<file path="config.mk">
export PLATFORM = asap7
export DESIGN_NAME = shift_add_multiplier_flat
export DESIGN_NICKNAME = d
export VERILOG_FILES = /design/src/rtl/shift_add_multiplier_pkg.sv /design/src/rtl/shift_add_multiplier_if.sv /design/src/rtl/shift_add_datapath.sv /design/src/rtl/shift_add_multiplier.sv /design/src/flat_wrapper.sv
export SDC_FILE = /design/constraint.sdc
export NUM_CORES = 1
export LEC_CHECK = 0
export ABC_AREA = 1
export ABC_CLOCK_PERIOD_IN_PS = 837
export BUFFER_PORTS_ARGS = -buffer_cell BUFx2_ASAP7_75t_R
export CAP_MARGIN = 20
export CELL_PAD_IN_SITES_DETAIL_PLACEMENT = 0
export CELL_PAD_IN_SITES_GLOBAL_PLACEMENT = 2
export CORE_AREA = 2.5 2.5 15.8 16
export CORNER = TC
export CTS_CLUSTER_DIAMETER = 25
export CTS_CLUSTER_SIZE = 14
export DETAILED_ROUTE_END_ITERATION = 7
export DIE_AREA = 0 0 18.3 18.5
export GPL_TIMING_DRIVEN = 0
export HOLD_SLACK_MARGIN = 2.0
export PLACE_DENSITY_LB_ADDON = 0.1
export SLEW_MARGIN = 20
export SYNTH_ARGS = -nofsm -noshare
export SYNTH_HDL_FRONTEND = slang
export SYNTH_HIERARCHICAL = 1
export SYNTH_MINIMUM_KEEP_SIZE = 0
export SYNTH_SLANG_ARGS = --single-unit
</file>
<file path="constraint.sdc">
# times in ps, capacitances in fF
create_clock -name i_w_clk -period 837 [get_ports i_w_clk]
set_clock_uncertainty 15 [all_clocks]
set_input_delay 0 -clock i_w_clk [delete_from_list [all_inputs] [get_ports i_w_clk]]
set_output_delay 0 -clock i_w_clk [all_outputs]
set_load 1 [all_outputs]
</file>
<file path="src/rtl/shift_add_multiplier_pkg.sv">
// Shared types and helpers for the shift-and-add multiplier.
package shift_add_multiplier_pkg;

  // Encoding 3 is never entered; the FSM maps it back to idle.
  typedef enum logic [1:0] {
    STATE_IDLE = 2'd0,
    STATE_RUN  = 2'd1,
    STATE_DONE = 2'd2
  } state_e;

  // Bit counter width: enough to hold 0..n-1, never below one bit.
  function automatic int unsigned cnt_width(input int unsigned n);
    return ($clog2(n) < 1) ? 1 : $clog2(n);
  endfunction

endpackage

</file>
<file path="src/rtl/shift_add_multiplier_if.sv">
// Start/result handshake bundle for shift_add_multiplier.
// SHIFT_ADD_MULTIPLIER_SIGNED_EN adds the i_w_signed operand-mode signal.
interface shift_add_multiplier_if #(
  parameter int unsigned p_data_width = 8
);
  logic                        i_w_start;
  logic [p_data_width-1:0]     i_w_a;
  logic [p_data_width-1:0]     i_w_b;
`ifdef SHIFT_ADD_MULTIPLIER_SIGNED_EN
  logic                        i_w_signed;
`endif
  logic                        o_w_busy;
  logic                        o_w_done;
  logic [2*p_data_width-1:0]   o_w_out;

  modport master (
`ifdef SHIFT_ADD_MULTIPLIER_SIGNED_EN
    output i_w_signed,
`endif
    output i_w_start, i_w_a, i_w_b,
    input  o_w_busy, o_w_done, o_w_out
  );

  modport slave (
`ifdef SHIFT_ADD_MULTIPLIER_SIGNED_EN
    input  i_w_signed,
`endif
    input  i_w_start, i_w_a, i_w_b,
    output o_w_busy, o_w_done, o_w_out
  );
endinterface

</file>
<file path="src/rtl/shift_add_datapath.sv">
// Datapath for the shift-and-add multiplier: operand shift registers, accumulator,
// one add/shift per step strobe, and the result register written on commit.
module shift_add_datapath #(
  parameter int unsigned p_data_width = 8
) (
  input  logic                      i_w_clk,
  input  logic                      i_w_reset,
  input  logic                      load,
  input  logic                      step,
  input  logic                      commit,
  input  logic [p_data_width-1:0]   a,
  input  logic [p_data_width-1:0]   b,
  input  logic                      signed_op,
  output logic [2*p_data_width-1:0] out
);
  localparam int unsigned N = p_data_width;

  logic [2*N-1:0] mcand_q;
  logic [N-1:0]   mplier_q;
  logic [2*N-1:0] acc_q;
  logic           sign_q;
  logic [2*N-1:0] out_q;

  logic [N-1:0]   a_mag;
  logic [N-1:0]   b_mag;
  logic [2*N-1:0] acc_next;

  // Magnitudes of the operands; the most negative value maps to 2^(N-1) unsigned.
  always_comb begin
    a_mag = (signed_op && a[N-1]) ? (~a + 1'b1) : a;
    b_mag = (signed_op && b[N-1]) ? (~b + 1'b1) : b;
    acc_next = mplier_q[0] ? (acc_q + mcand_q) : acc_q;
  end

  // Operand capture, per-bit add/shift, and the result write on the final step.
  always_ff @(posedge i_w_clk) begin
    if (i_w_reset) begin
      mcand_q  <= '0;
      mplier_q <= '0;
      acc_q    <= '0;
      sign_q   <= 1'b0;
      out_q    <= '0;
    end else begin
      if (load) begin
        mcand_q  <= {{N{1'b0}}, a_mag};
        mplier_q <= b_mag;
        acc_q    <= '0;
        sign_q   <= signed_op & (a[N-1] ^ b[N-1]);
      end else if (step) begin
        acc_q    <= acc_next;
        mcand_q  <= mcand_q << 1;
        mplier_q <= mplier_q >> 1;
      end
      // Commit coincides with the last step, so it must see that step's add.
      if (commit) begin
        out_q <= sign_q ? (~acc_next + 1'b1) : acc_next;
      end
    end
  end

  assign out = out_q;

endmodule

</file>
<file path="src/rtl/shift_add_multiplier.sv">
// Multi-cycle shift-and-add multiplier: one multiplier bit per clock, N+1 edges
// from accepted start to result. SHIFT_ADD_MULTIPLIER_SIGNED_EN enables
// two's-complement operands selected per operation by i_w_signed.
module shift_add_multiplier
  import shift_add_multiplier_pkg::*;
#(
  parameter int unsigned p_data_width = 8
) (
  input logic                  i_w_clk,
  input logic                  i_w_reset,
  shift_add_multiplier_if.slave bus
);
  localparam int unsigned CntWidth = cnt_width(p_data_width);
  localparam logic [CntWidth-1:0] LastCnt = CntWidth'(p_data_width - 1);

  state_e                state_q, state_d;
  logic [CntWidth-1:0]   cnt_q, cnt_d;
  logic                  load, step, commit;
  logic                  signed_op;

`ifdef SHIFT_ADD_MULTIPLIER_SIGNED_EN
  assign signed_op = bus.i_w_signed;
`else
  assign signed_op = 1'b0;
`endif

  // State and bit counter registers.
  always_ff @(posedge i_w_clk) begin
    if (i_w_reset) begin
      state_q <= STATE_IDLE;
      cnt_q   <= '0;
    end else begin
      state_q <= state_d;
      cnt_q   <= cnt_d;
    end
  end

  // Next-state logic and datapath strobes; start is only honoured outside RUN.
  always_comb begin
    state_d = state_q;
    cnt_d   = cnt_q;
    load    = 1'b0;
    step    = 1'b0;
    commit  = 1'b0;
    case (state_q)
      STATE_IDLE, STATE_DONE: begin
        if (bus.i_w_start) begin
          load    = 1'b1;
          cnt_d   = '0;
          state_d = STATE_RUN;
        end
      end
      STATE_RUN: begin
        step  = 1'b1;
        cnt_d = cnt_q + 1'b1;
        if (cnt_q == LastCnt) begin
          commit  = 1'b1;
          state_d = STATE_DONE;
        end
      end
      default: state_d = STATE_IDLE;
    endcase
  end

  assign bus.o_w_busy = (state_q == STATE_RUN);
  assign bus.o_w_done = (state_q == STATE_DONE);

  shift_add_datapath #(
    .p_data_width(p_data_width)
  ) u_datapath (
    .i_w_clk   (i_w_clk),
    .i_w_reset (i_w_reset),
    .load      (load),
    .step      (step),
    .commit    (commit),
    .a         (bus.i_w_a),
    .b         (bus.i_w_b),
    .signed_op (signed_op),
    .out       (bus.o_w_out)
  );

endmodule

</file>
<file path="src/flat_wrapper.sv">
// flat-port wrapper written by rule: the top's interface ports become plain ports
module shift_add_multiplier_flat import shift_add_multiplier_pkg::*;
#(
  parameter int unsigned p_data_width = 8
)
  (i_w_clk, i_w_reset, bus_i_w_start, bus_i_w_a, bus_i_w_b, bus_o_w_busy, bus_o_w_done, bus_o_w_out);
  shift_add_multiplier_if #(.p_data_width(p_data_width)) bus_i ();
  input logic i_w_clk;
  input logic i_w_reset;
  input wire logic [$bits(bus_i.i_w_start)-1:0] bus_i_w_start;
  input wire logic [$bits(bus_i.i_w_a)-1:0] bus_i_w_a;
  input wire logic [$bits(bus_i.i_w_b)-1:0] bus_i_w_b;
  output wire logic [$bits(bus_i.o_w_busy)-1:0] bus_o_w_busy;
  output wire logic [$bits(bus_i.o_w_done)-1:0] bus_o_w_done;
  output wire logic [$bits(bus_i.o_w_out)-1:0] bus_o_w_out;
  assign bus_i.i_w_start = bus_i_w_start;
  assign bus_i.i_w_a = bus_i_w_a;
  assign bus_i.i_w_b = bus_i_w_b;
  assign bus_o_w_busy = bus_i.o_w_busy;
  assign bus_o_w_done = bus_i.o_w_done;
  assign bus_o_w_out = bus_i.o_w_out;
  shift_add_multiplier #(.p_data_width(p_data_width)) u_core (.i_w_clk(i_w_clk), .i_w_reset(i_w_reset), .bus(bus_i));
endmodule
</file>
==> reports/metrics.csv, run 1 <==
stage,metric,value,unit
run_status,run status,completed,
detailed_routing,M3 WL,707,um
timing,Slew HR,74.5,%
clock_tree,clock slew at the register clock pins of the worst setup and hold paths,21,ps
detailed_routing,total via count in the routed design,4995,
timing,f_max,2210,MHz
timing,worst-margin pin slew,81.6,ps
placed_design,Setup Slack @ Placement,382,ps
setup_path,highest fanout seen on the critical path,5,
worst_hold_path,classification of the worst-slack hold path,in2reg,
synthesis,syn avg cell area,0.117,sq um
timing,Final Cycle Share,54.1,%
floorplan,core region area,175,sq um
floorplan,die outline width,18.3,um
synthesis,sequential-to-total area share from yosys stat,24.5,%
clock_tree,clock sink count,62,
clock_tree,number of buffers inserted during clock tree synthesis,9,
placed_design,global placer's final weighted congestion,0.538,
placed_design,HPWL after detailed placement,1220,um
timing,Finish-stage setup viols,0,
setup_path,Most common cell on crit path,AOI21x1_ASAP7_75t_R,
global_route,overall global routing resource usage,5.46,%
detailed_routing,WL/cell,1.79,um
synthesis,YS warnings,34,
detailed_routing,Routed M2 length,659,um
global_route,first-pass GRT wire length,2410,um
setup_path,list of cells traversed by the critical path,NOR2x2 -> FAx1 -> INVx1 -> NAND2x1 -> AOI21x1 -> NOR2x1 -> INVx1 -> AOI21x1 -> NAND2x1 -> NOR2x2 -> NAND3x2 -> OAI21x1 -> NAND2x2 -> XOR2x1 -> AOI21x1,
synthesis,adder-cell share of the synthesized area,0.454,%
setup_path,category of the most critical setup path,reg2reg,
detailed_routing,routed length on M4,84,um
timing,setup repair after global routing missed its margin,false,
setup_path,master of the slowest instance on the critical path,DFFHQNx1_ASAP7_75t_R,
floorplan,number of core rows,49,
timing,Final Hold Fails,0,
global_route,sum of overflow across all layers after global routing,0,
clock_tree,buffer depth of the longest clock path,2,
placed_design,quantity of I/O buffers inserted on ports,36,
placed_design,cell area reported after detailed placement,79.6,sq um
final_layout,count of inserted antenna diode cells,0,
setup_path,WP buf/inv,2,
setup_path,Top delay family on crit path,simple AND/OR/NAND/NOR gates,
clock_tree,clock tree from TritonCTS,built,
synthesis,flop and latch count out of synthesis,62,
final_layout,proportion of layout cells with a drive suffix above 1,35.9,%
placed_design,cell count after placement,770,
final_layout,count of nets after finishing,741,
synthesis,xor and xnor fraction of the mapped netlist area,11.2,%
power,Power Density,2970,nW/um^2
floorplan,Total Die Area,339,sq um
final_layout,FILL cells,974,
detailed_routing,average via count per standard cell,6.08,
setup_path,category of the worst setup path launch point,register,
synthesis,compound-cell area share of the yosys netlist,31.9,%
detailed_routing,final antenna-violating net count,0,
detailed_routing,"wirelength, routed",1480,um
detailed_routing,number of detailed-route iterations in the first pass,2,
floorplan,count of boundary I/O pins,37,
power,largest vdd supply drop,0.000735,V
clock_tree,root buffer selected by CTS,BUFx4_ASAP7_75t_R,
synthesis,synthesized cell area,73.9,sq um
setup_path,worst path arrival time,487,ps
global_route,maximum number of pins on one net before global-route repair,11,
floorplan,starting density of the core,42.2,%
power,overall power,0.249,mW
global_route,vias in the first global route,4825,
synthesis,"basic-gate share of the synthesized area counting and, or, nand and nor cells",22.0,%
synthesis,gate count of the mapped netlist,631,
synthesis,largest family of logic cells by synthesized area,compound AO/OA/AOI/OAI gates,
clock_tree,level count of the clock H-tree,3,
detailed_routing,drt drc,0,
synthesis,"Distinct cells, synth",40,
timing,Final WS setup,384,ps
final_layout,non-filler instance count after layout,822,
final_layout,fin area,83.9,sq um
power,leakage power,74.6,nW
floorplan,floorplan die height,18.5,um
setup_path,worst endpoint required time,871,ps
setup_path,type of element capturing the critical path,register,
detailed_routing,highest routed metal layer,M5,
clock_tree,Post CTS Setup Buffer Count,0,
timing,setup TNS after final layout,0,ps
final_layout,Syn-to-layout area delta,13.6,%
setup_path,Crit path largest cell delay,80,ps
clock_tree,clock insertion delay at the later pin of the skew report,62,ps
timing,Final min period,453,ps
timing,final max-slew violation count,0,
detailed_routing,Detailed Route Iter0 Violations,36,
job,number of max-capacitance violations reported,0,
[state kept, by name, indices dropped and copies added (netlist names)]
register and cells:
u_core/state_q 2, u_core/u_datapath/mplier_q 8, u_core/u_datapath/mcand_q 16, u_core/u_datapath/out 16, u_core/u_datapath/acc_q 16, u_core/cnt_q 3, u_core/u_datapath/sign_q 1
[placed cells by master (no fill, tap or decap), types with 7 or more instances in the layout]
master | Yosys | layout
AND2x2_ASAP7_75t_R | 19 | 19
AO21x1_ASAP7_75t_R | 46 | 46
AOI21x1_ASAP7_75t_R | 82 | 82
BUFx2_ASAP7_75t_R | 20 | 95
BUFx4_ASAP7_75t_R | 0 | 9
DFFHQNx1_ASAP7_75t_R | 62 | 62
INVx1_ASAP7_75t_R | 94 | 94
NAND2x1_ASAP7_75t_R | 51 | 51
NAND3x1_ASAP7_75t_R | 10 | 10
NOR2x1_ASAP7_75t_R | 55 | 55
NOR2x2_ASAP7_75t_R | 7 | 7
OA21x2_ASAP7_75t_R | 54 | 54
OAI21x1_ASAP7_75t_R | 26 | 26
OR3x1_ASAP7_75t_R | 11 | 11
XNOR2x2_ASAP7_75t_R | 15 | 15
XOR2x2_ASAP7_75t_R | 30 | 30
[cell families (layout without fill, tap and decap cells)]
group           count (synthesis)  after routing
compound gates                219            219
xor+xnor                       51             51
fa+ha+maj                       2              2
buf+inv                       129            217
flops                          62             62
other cells                     1              6
simple gates                  167            167
[cell type report]
cell class                      count  area (sq um)  area share [%]
Multi-Input combinational cell    439          48.4            57.8
Clock buffer                       14          1.55            1.84
Tap cell                           98          2.86            3.41
Buffer                             30          2.83            3.37
Timing Repair Buffer               74          5.39            6.43
Sequential cell                    62          18.1            21.6
Inverter                           99          4.48            5.34
Tie cell                            6         0.262           0.313
[power by group]
group          switching, mW  total, mW  internal, mW
clock network         0.0312     0.0631        0.0319
logic                 0.0492     0.0873        0.0380
registers            0.00514     0.0987        0.0935
total                 0.0855      0.249         0.164
[metrics by stage]
stage          utilization, %  hold WS [ps]
6_report                 47.9          5.13
5_1_grt                  47.9          2.45
4_1_cts                  47.9          2.08
3_5_place_dp             45.5          17.1
3_3_place_gp             45.5          16.2
2_1_floorplan               -         -20.3
[worst register-to-register path, stage delays in order, from the launching register on]
cell and delay (ps):
DFFHQNx1_ASAP7_75t_R 80, NOR2x2_ASAP7_75t_R 25, FAx1_ASAP7_75t_R 36, INVx1_ASAP7_75t_R 28, NAND2x1_ASAP7_75t_R 22, AOI21x1_ASAP7_75t_R 16, NOR2x1_ASAP7_75t_R 18, INVx1_ASAP7_75t_R 13
AOI21x1_ASAP7_75t_R 22, NAND2x1_ASAP7_75t_R 19, NOR2x2_ASAP7_75t_R 17, NAND3x2_ASAP7_75t_R 16, OAI21x1_ASAP7_75t_R 40, NAND2x2_ASAP7_75t_R 29, XOR2x1_ASAP7_75t_R 31, AOI21x1_ASAP7_75t_R 14
[cells in the mapped netlist, drive strengths merged]
master	number	area share (%)
AND3	5	0.59
AOI21	82	13
AOI22	1	0.20
INV	99	6.1
AO21	47	5.6
TIELO	1	0.059
OR2	3	0.36
NAND3	11	2.6
OAI21	26	4.1
AO32	1	0.16
OA211	4	0.63
AO22	1	0.18
AOI211	1	0.24
NAND2	53	6.4
XOR2	34	7.5
OA21	54	7.5
MAJ	1	0.18
NOR2	62	7.9
OAI22	1	0.20
BUF	30	3.8
AO221	1	0.20
FA	1	0.28
OR3	11	1.3
NOR3	3	0.65
DFFHQN	62	24
XNOR2	17	3.7
AND2	19	2.2
[layer usage]
metal | up-vias | global-route usage (%)
M5 | 0 | 1.38
M3 | 119 | 10.9
M4 | 17 | 1.68
M1 | 2188 | -
M2 | 2671 | 12.3
M7 | - | 0
M6 | 0 | 0
[timing repair]
action | in CTS | in global routing
endpoints found under the setup margin | 0 | 0
hold endpoints to repair | 24 | 0
gates resized for setup | 0 | 0
hold buffers | 38 | 0
[final timing paths]
| kind | startpoint | endpoint | slack, ps | depth (start not counted) |
|---|---|---|---|---|
| hold / removal | bus_i_w_b[1] | u_core/u_datapath/mplier_q[1]$_SDFFE_PP0P_ | 5 | 6 |
| setup / recovery | u_core/u_datapath/mcand_q[0]$_SDFFE_PP0P_ | u_core/u_datapath/out[11]$_SDFFE_PP0P_ | 384 | 15 |
| setup reg to reg | u_core/u_datapath/mcand_q[0]$_SDFFE_PP0P_ | u_core/u_datapath/out[11]$_SDFFE_PP0P_ | 384 | 15 |
| hold reg to reg | u_core/u_datapath/mcand_q[14]$_SDFFE_PP0P_ | u_core/u_datapath/mcand_q[15]$_SDFFE_PP0P_ | 47 | 1 |
No activity file was read; power rests on OpenSTA's default activity.
==> inputs of run 2 (changes only) <==
--- a/config.mk
+++ b/config.mk
@@ -6,17 +6,17 @@
 export NUM_CORES = 1
 export LEC_CHECK = 0
 export ABC_AREA = 1
-export ABC_CLOCK_PERIOD_IN_PS = 837
+export ABC_CLOCK_PERIOD_IN_PS = 391
 export BUFFER_PORTS_ARGS = -buffer_cell BUFx2_ASAP7_75t_R
 export CAP_MARGIN = 20
 export CELL_PAD_IN_SITES_DETAIL_PLACEMENT = 0
 export CELL_PAD_IN_SITES_GLOBAL_PLACEMENT = 2
-export CORE_AREA = 2.5 2.5 15.8 16
+export CORE_AREA = 2.5 2.5 17 17.2
 export CORNER = TC
 export CTS_CLUSTER_DIAMETER = 25
 export CTS_CLUSTER_SIZE = 14
 export DETAILED_ROUTE_END_ITERATION = 7
-export DIE_AREA = 0 0 18.3 18.5
+export DIE_AREA = 0 0 19.5 19.7
 export GPL_TIMING_DRIVEN = 0
 export HOLD_SLACK_MARGIN = 2.0
 export PLACE_DENSITY_LB_ADDON = 0.1
==> constraint.sdc (replaced) <==
# times in ps, capacitances in fF
create_clock -name i_w_clk -period 391 [get_ports i_w_clk]
set_clock_uncertainty 15 [all_clocks]
set_input_delay 0 -clock i_w_clk [delete_from_list [all_inputs] [get_ports i_w_clk]]
set_output_delay 0 -clock i_w_clk [all_outputs]
set_load 1 [all_outputs]
==> reports/metrics.csv, run 2 (same netlist as run 1, synthesis figures left out) <==
stage,metric,value,unit
power,power share of the clock group,25.5,%
setup_path,list of cells traversed by the critical path,NOR2x2 -> FAx1 -> BUFx3 -> AOI21x1 -> OAI21x1 -> OAI21x1 -> AOI21x1 -> XNOR2x2 -> OAI21x1 -> BUFx3 -> OAI21x1 -> NAND3x1 -> AOI21x1 -> AOI21x1,
clock_tree,level count of the clock H-tree,3,
clock_tree,clock sink count,62,
job,number of max-capacitance violations reported,0,
final_layout,"commonest cells after routing, fill and taps aside","BUFx2_ASAP7_75t_R (102), INVx1_ASAP7_75t_R (91), AOI21x1_ASAP7_75t_R (82)",
final_layout,fraction of the core area covered by cells at the end of the flow,42.3,%
setup_path,worst path arrival time,433,ps
final_layout,area used by multi-input combinational logic,48.5,sq um
setup_path,category of the most critical setup path,reg2reg,
global_route,first-pass GRT wire length,2520,um
power,Power Density,6380,nW/um^2
clock_tree,clock tree from TritonCTS,built,
placed_design,global placer's final weighted congestion,0.529,
detailed_routing,average via count per standard cell,5.99,
floorplan,floorplan die height,19.7,um
timing,final max-slew violation count,0,
power,overall power,0.557,mW
setup_path,master of the slowest instance on the critical path,DFFHQNx2_ASAP7_75t_R,
setup_path,Crit path largest cell delay,66,ps
timing,Final Hold Fails,0,
detailed_routing,Routed M2 length,723,um
setup_path,WP buf/inv,2,
run_status,run status,finished with violations,
placed_design,quantity of I/O buffers inserted on ports,36,
worst_hold_path,classification of the worst-slack hold path,in2reg,
final_layout,"most common cell after layout, fill and taps aside",BUFx2_ASAP7_75t_R,
detailed_routing,Detailed Route Iter0 Violations,31,
timing,Final WS setup,-6.65,ps
setup_path,Top delay family on crit path,compound AO/OA/AOI/OAI gates,
global_route,overall global routing resource usage,5.08,%
floorplan,die outline width,19.5,um
detailed_routing,number of detailed-route iterations in the first pass,2,
floorplan,count of boundary I/O pins,37,
timing,worst-margin pin slew,86.3,ps
detailed_routing,total via count in the routed design,5176,
setup_path,type of element capturing the critical path,register,
timing,setup repair after global routing missed its margin,true,
power,Internal Dissipation,0.367,mW
placed_design,HPWL after detailed placement,1280,um
detailed_routing,WL/cell,1.83,um
detailed_routing,drt drc,0,
setup_path,category of the worst setup path launch point,register,
power,share of power burned in combinational logic,36.7,%
timing,f_max,2510,MHz
floorplan,core region area,206,sq um
final_layout,proportion of layout cells with a drive suffix above 1,39.8,%
timing,setup TNS after final layout,-9.98,ps
run_status,failing checks,setup timing,
final_layout,count of nets after finishing,773,
timing,Final min period,398,ps
clock_tree,root buffer selected by CTS,BUFx4_ASAP7_75t_R,
floorplan,Total Die Area,384,sq um
final_layout,FILL cells,1127,
power,largest vdd supply drop,0.00139,V
clock_tree,clock slew at the register clock pins of the worst setup and hold paths,22,ps
detailed_routing,M3 WL,761,um
clock_tree,buffer depth of the longest clock path,2,
clock_tree,clock insertion delay at the later pin of the skew report,63,ps
setup_path,worst endpoint required time,426,ps
detailed_routing,routed length on M4,71,um
detailed_routing,highest routed metal layer,M5,
final_layout,sequential cell area,18.1,sq um
detailed_routing,final antenna-violating net count,0,
floorplan,starting density of the core,35.8,%
final_layout,Syn-to-layout area delta,18.1,%
timing,Finish-stage setup viols,3,
clock_tree,number of buffers inserted during clock tree synthesis,9,
timing,Final Cycle Share,102,%
global_route,sum of overflow across all layers after global routing,0,
setup_path,highest fanout seen on the critical path,3,
global_route,maximum number of pins on one net before global-route repair,11,
power,fraction of power consumed by sequential logic,37.9,%
power,switching share of power,34.1,%
timing,Slew HR,73.0,%
detailed_routing,"wirelength, routed",1580,um
final_layout,count of inserted antenna diode cells,0,
global_route,vias in the first global route,4949,
floorplan,number of core rows,53,
power,power spent charging and discharging nets,0.190,mW
power,leakage power,80.1,nW
run 2: cell types whose count changed in the layout (fill, tap and decap cells not counted), sizes merged:
cell	change
BUF	+34
run 2: layout make-up:
class                           count  share of cell area, %
Timing Repair Buffer              106                   9.37
Multi-Input combinational cell    439                   55.6
Tap cell                          106                   3.54
Sequential cell                    62                   20.7
Inverter                           99                   5.21
Clock buffer                       16                   1.94
Buffer                             30                   3.27
Tie cell                            6                  0.301
run 2: worst paths after layout:
kind	from	endpoint	slack (ps)	cells after the start
worst max-delay path	u_core/u_datapath/mcand_q[0]$_SDFFE_PP0P_	u_core/u_datapath/out[13]$_SDFFE_PP0P_	-7	14
worst min-delay path	bus_i_w_b[0]	u_core/u_datapath/mplier_q[0]$_SDFFE_PP0P_	6	6
worst max register to register	u_core/u_datapath/mcand_q[0]$_SDFFE_PP0P_	u_core/u_datapath/out[13]$_SDFFE_PP0P_	-7	14
worst min register to register	u_core/u_datapath/mcand_q[14]$_SDFFE_PP0P_	u_core/u_datapath/mcand_q[15]$_SDFFE_PP0P_	51	1
run 2: layer usage:
metal / global-route usage (%) / vias up
M6: 0 / 0
M2: 11.8 / 2800
M1: - / 2254
M7: 0 / -
M5: 1.21 / 0
M3: 10.0 / 104
M4: 1.56 / 18
run 2: metrics by stage:
step                hold slack (ps)  instance area, sq um  instances  setup slack (ps)
CTS                            2.70                  86.2        852             -9.03
global route                   4.26                  87.3        864             -21.7
global placement               16.6                  79.8        778             -52.0
floorplan                     -20.3                  74.1        636             -22.7
detailed placement             18.2                  79.8        778             -52.1
finish                         5.51                  87.3        864             -6.65
run 2: tightest hold or removal path, stage by stage:
cell and delay (ps):
BUFx2_ASAP7_75t_R 15, BUFx2_ASAP7_75t_R 18, BUFx2_ASAP7_75t_R 18, INVx1_ASAP7_75t_R 12
AO221x1_ASAP7_75t_R 28, NOR2x1_ASAP7_75t_R 8
run 2: power groups by stage:
stage	Clock, mW	Combinational, mW	Sequential (mW)
2_1_floorplan	0	0.161	0.217
3_3_place_gp	0	0.183	0.219
3_5_place_dp	0	0.184	0.219
4_1_cts	0.145	0.200	0.211
5_1_grt	0.152	0.215	0.212
6_report	0.142	0.204	0.211
run 2: timing repair:
| action | 4_1_cts | 5_1_grt |
|---|---|---|
| resized for setup | 6 | 3 |
| endpoints found under the setup margin | 10 | 9 |
| setup buffers | 16 | 11 |
| hold endpoints to repair | 24 | 1 |
| hold buffers | 42 | 1 |
| pin swaps | 12 | 28 |
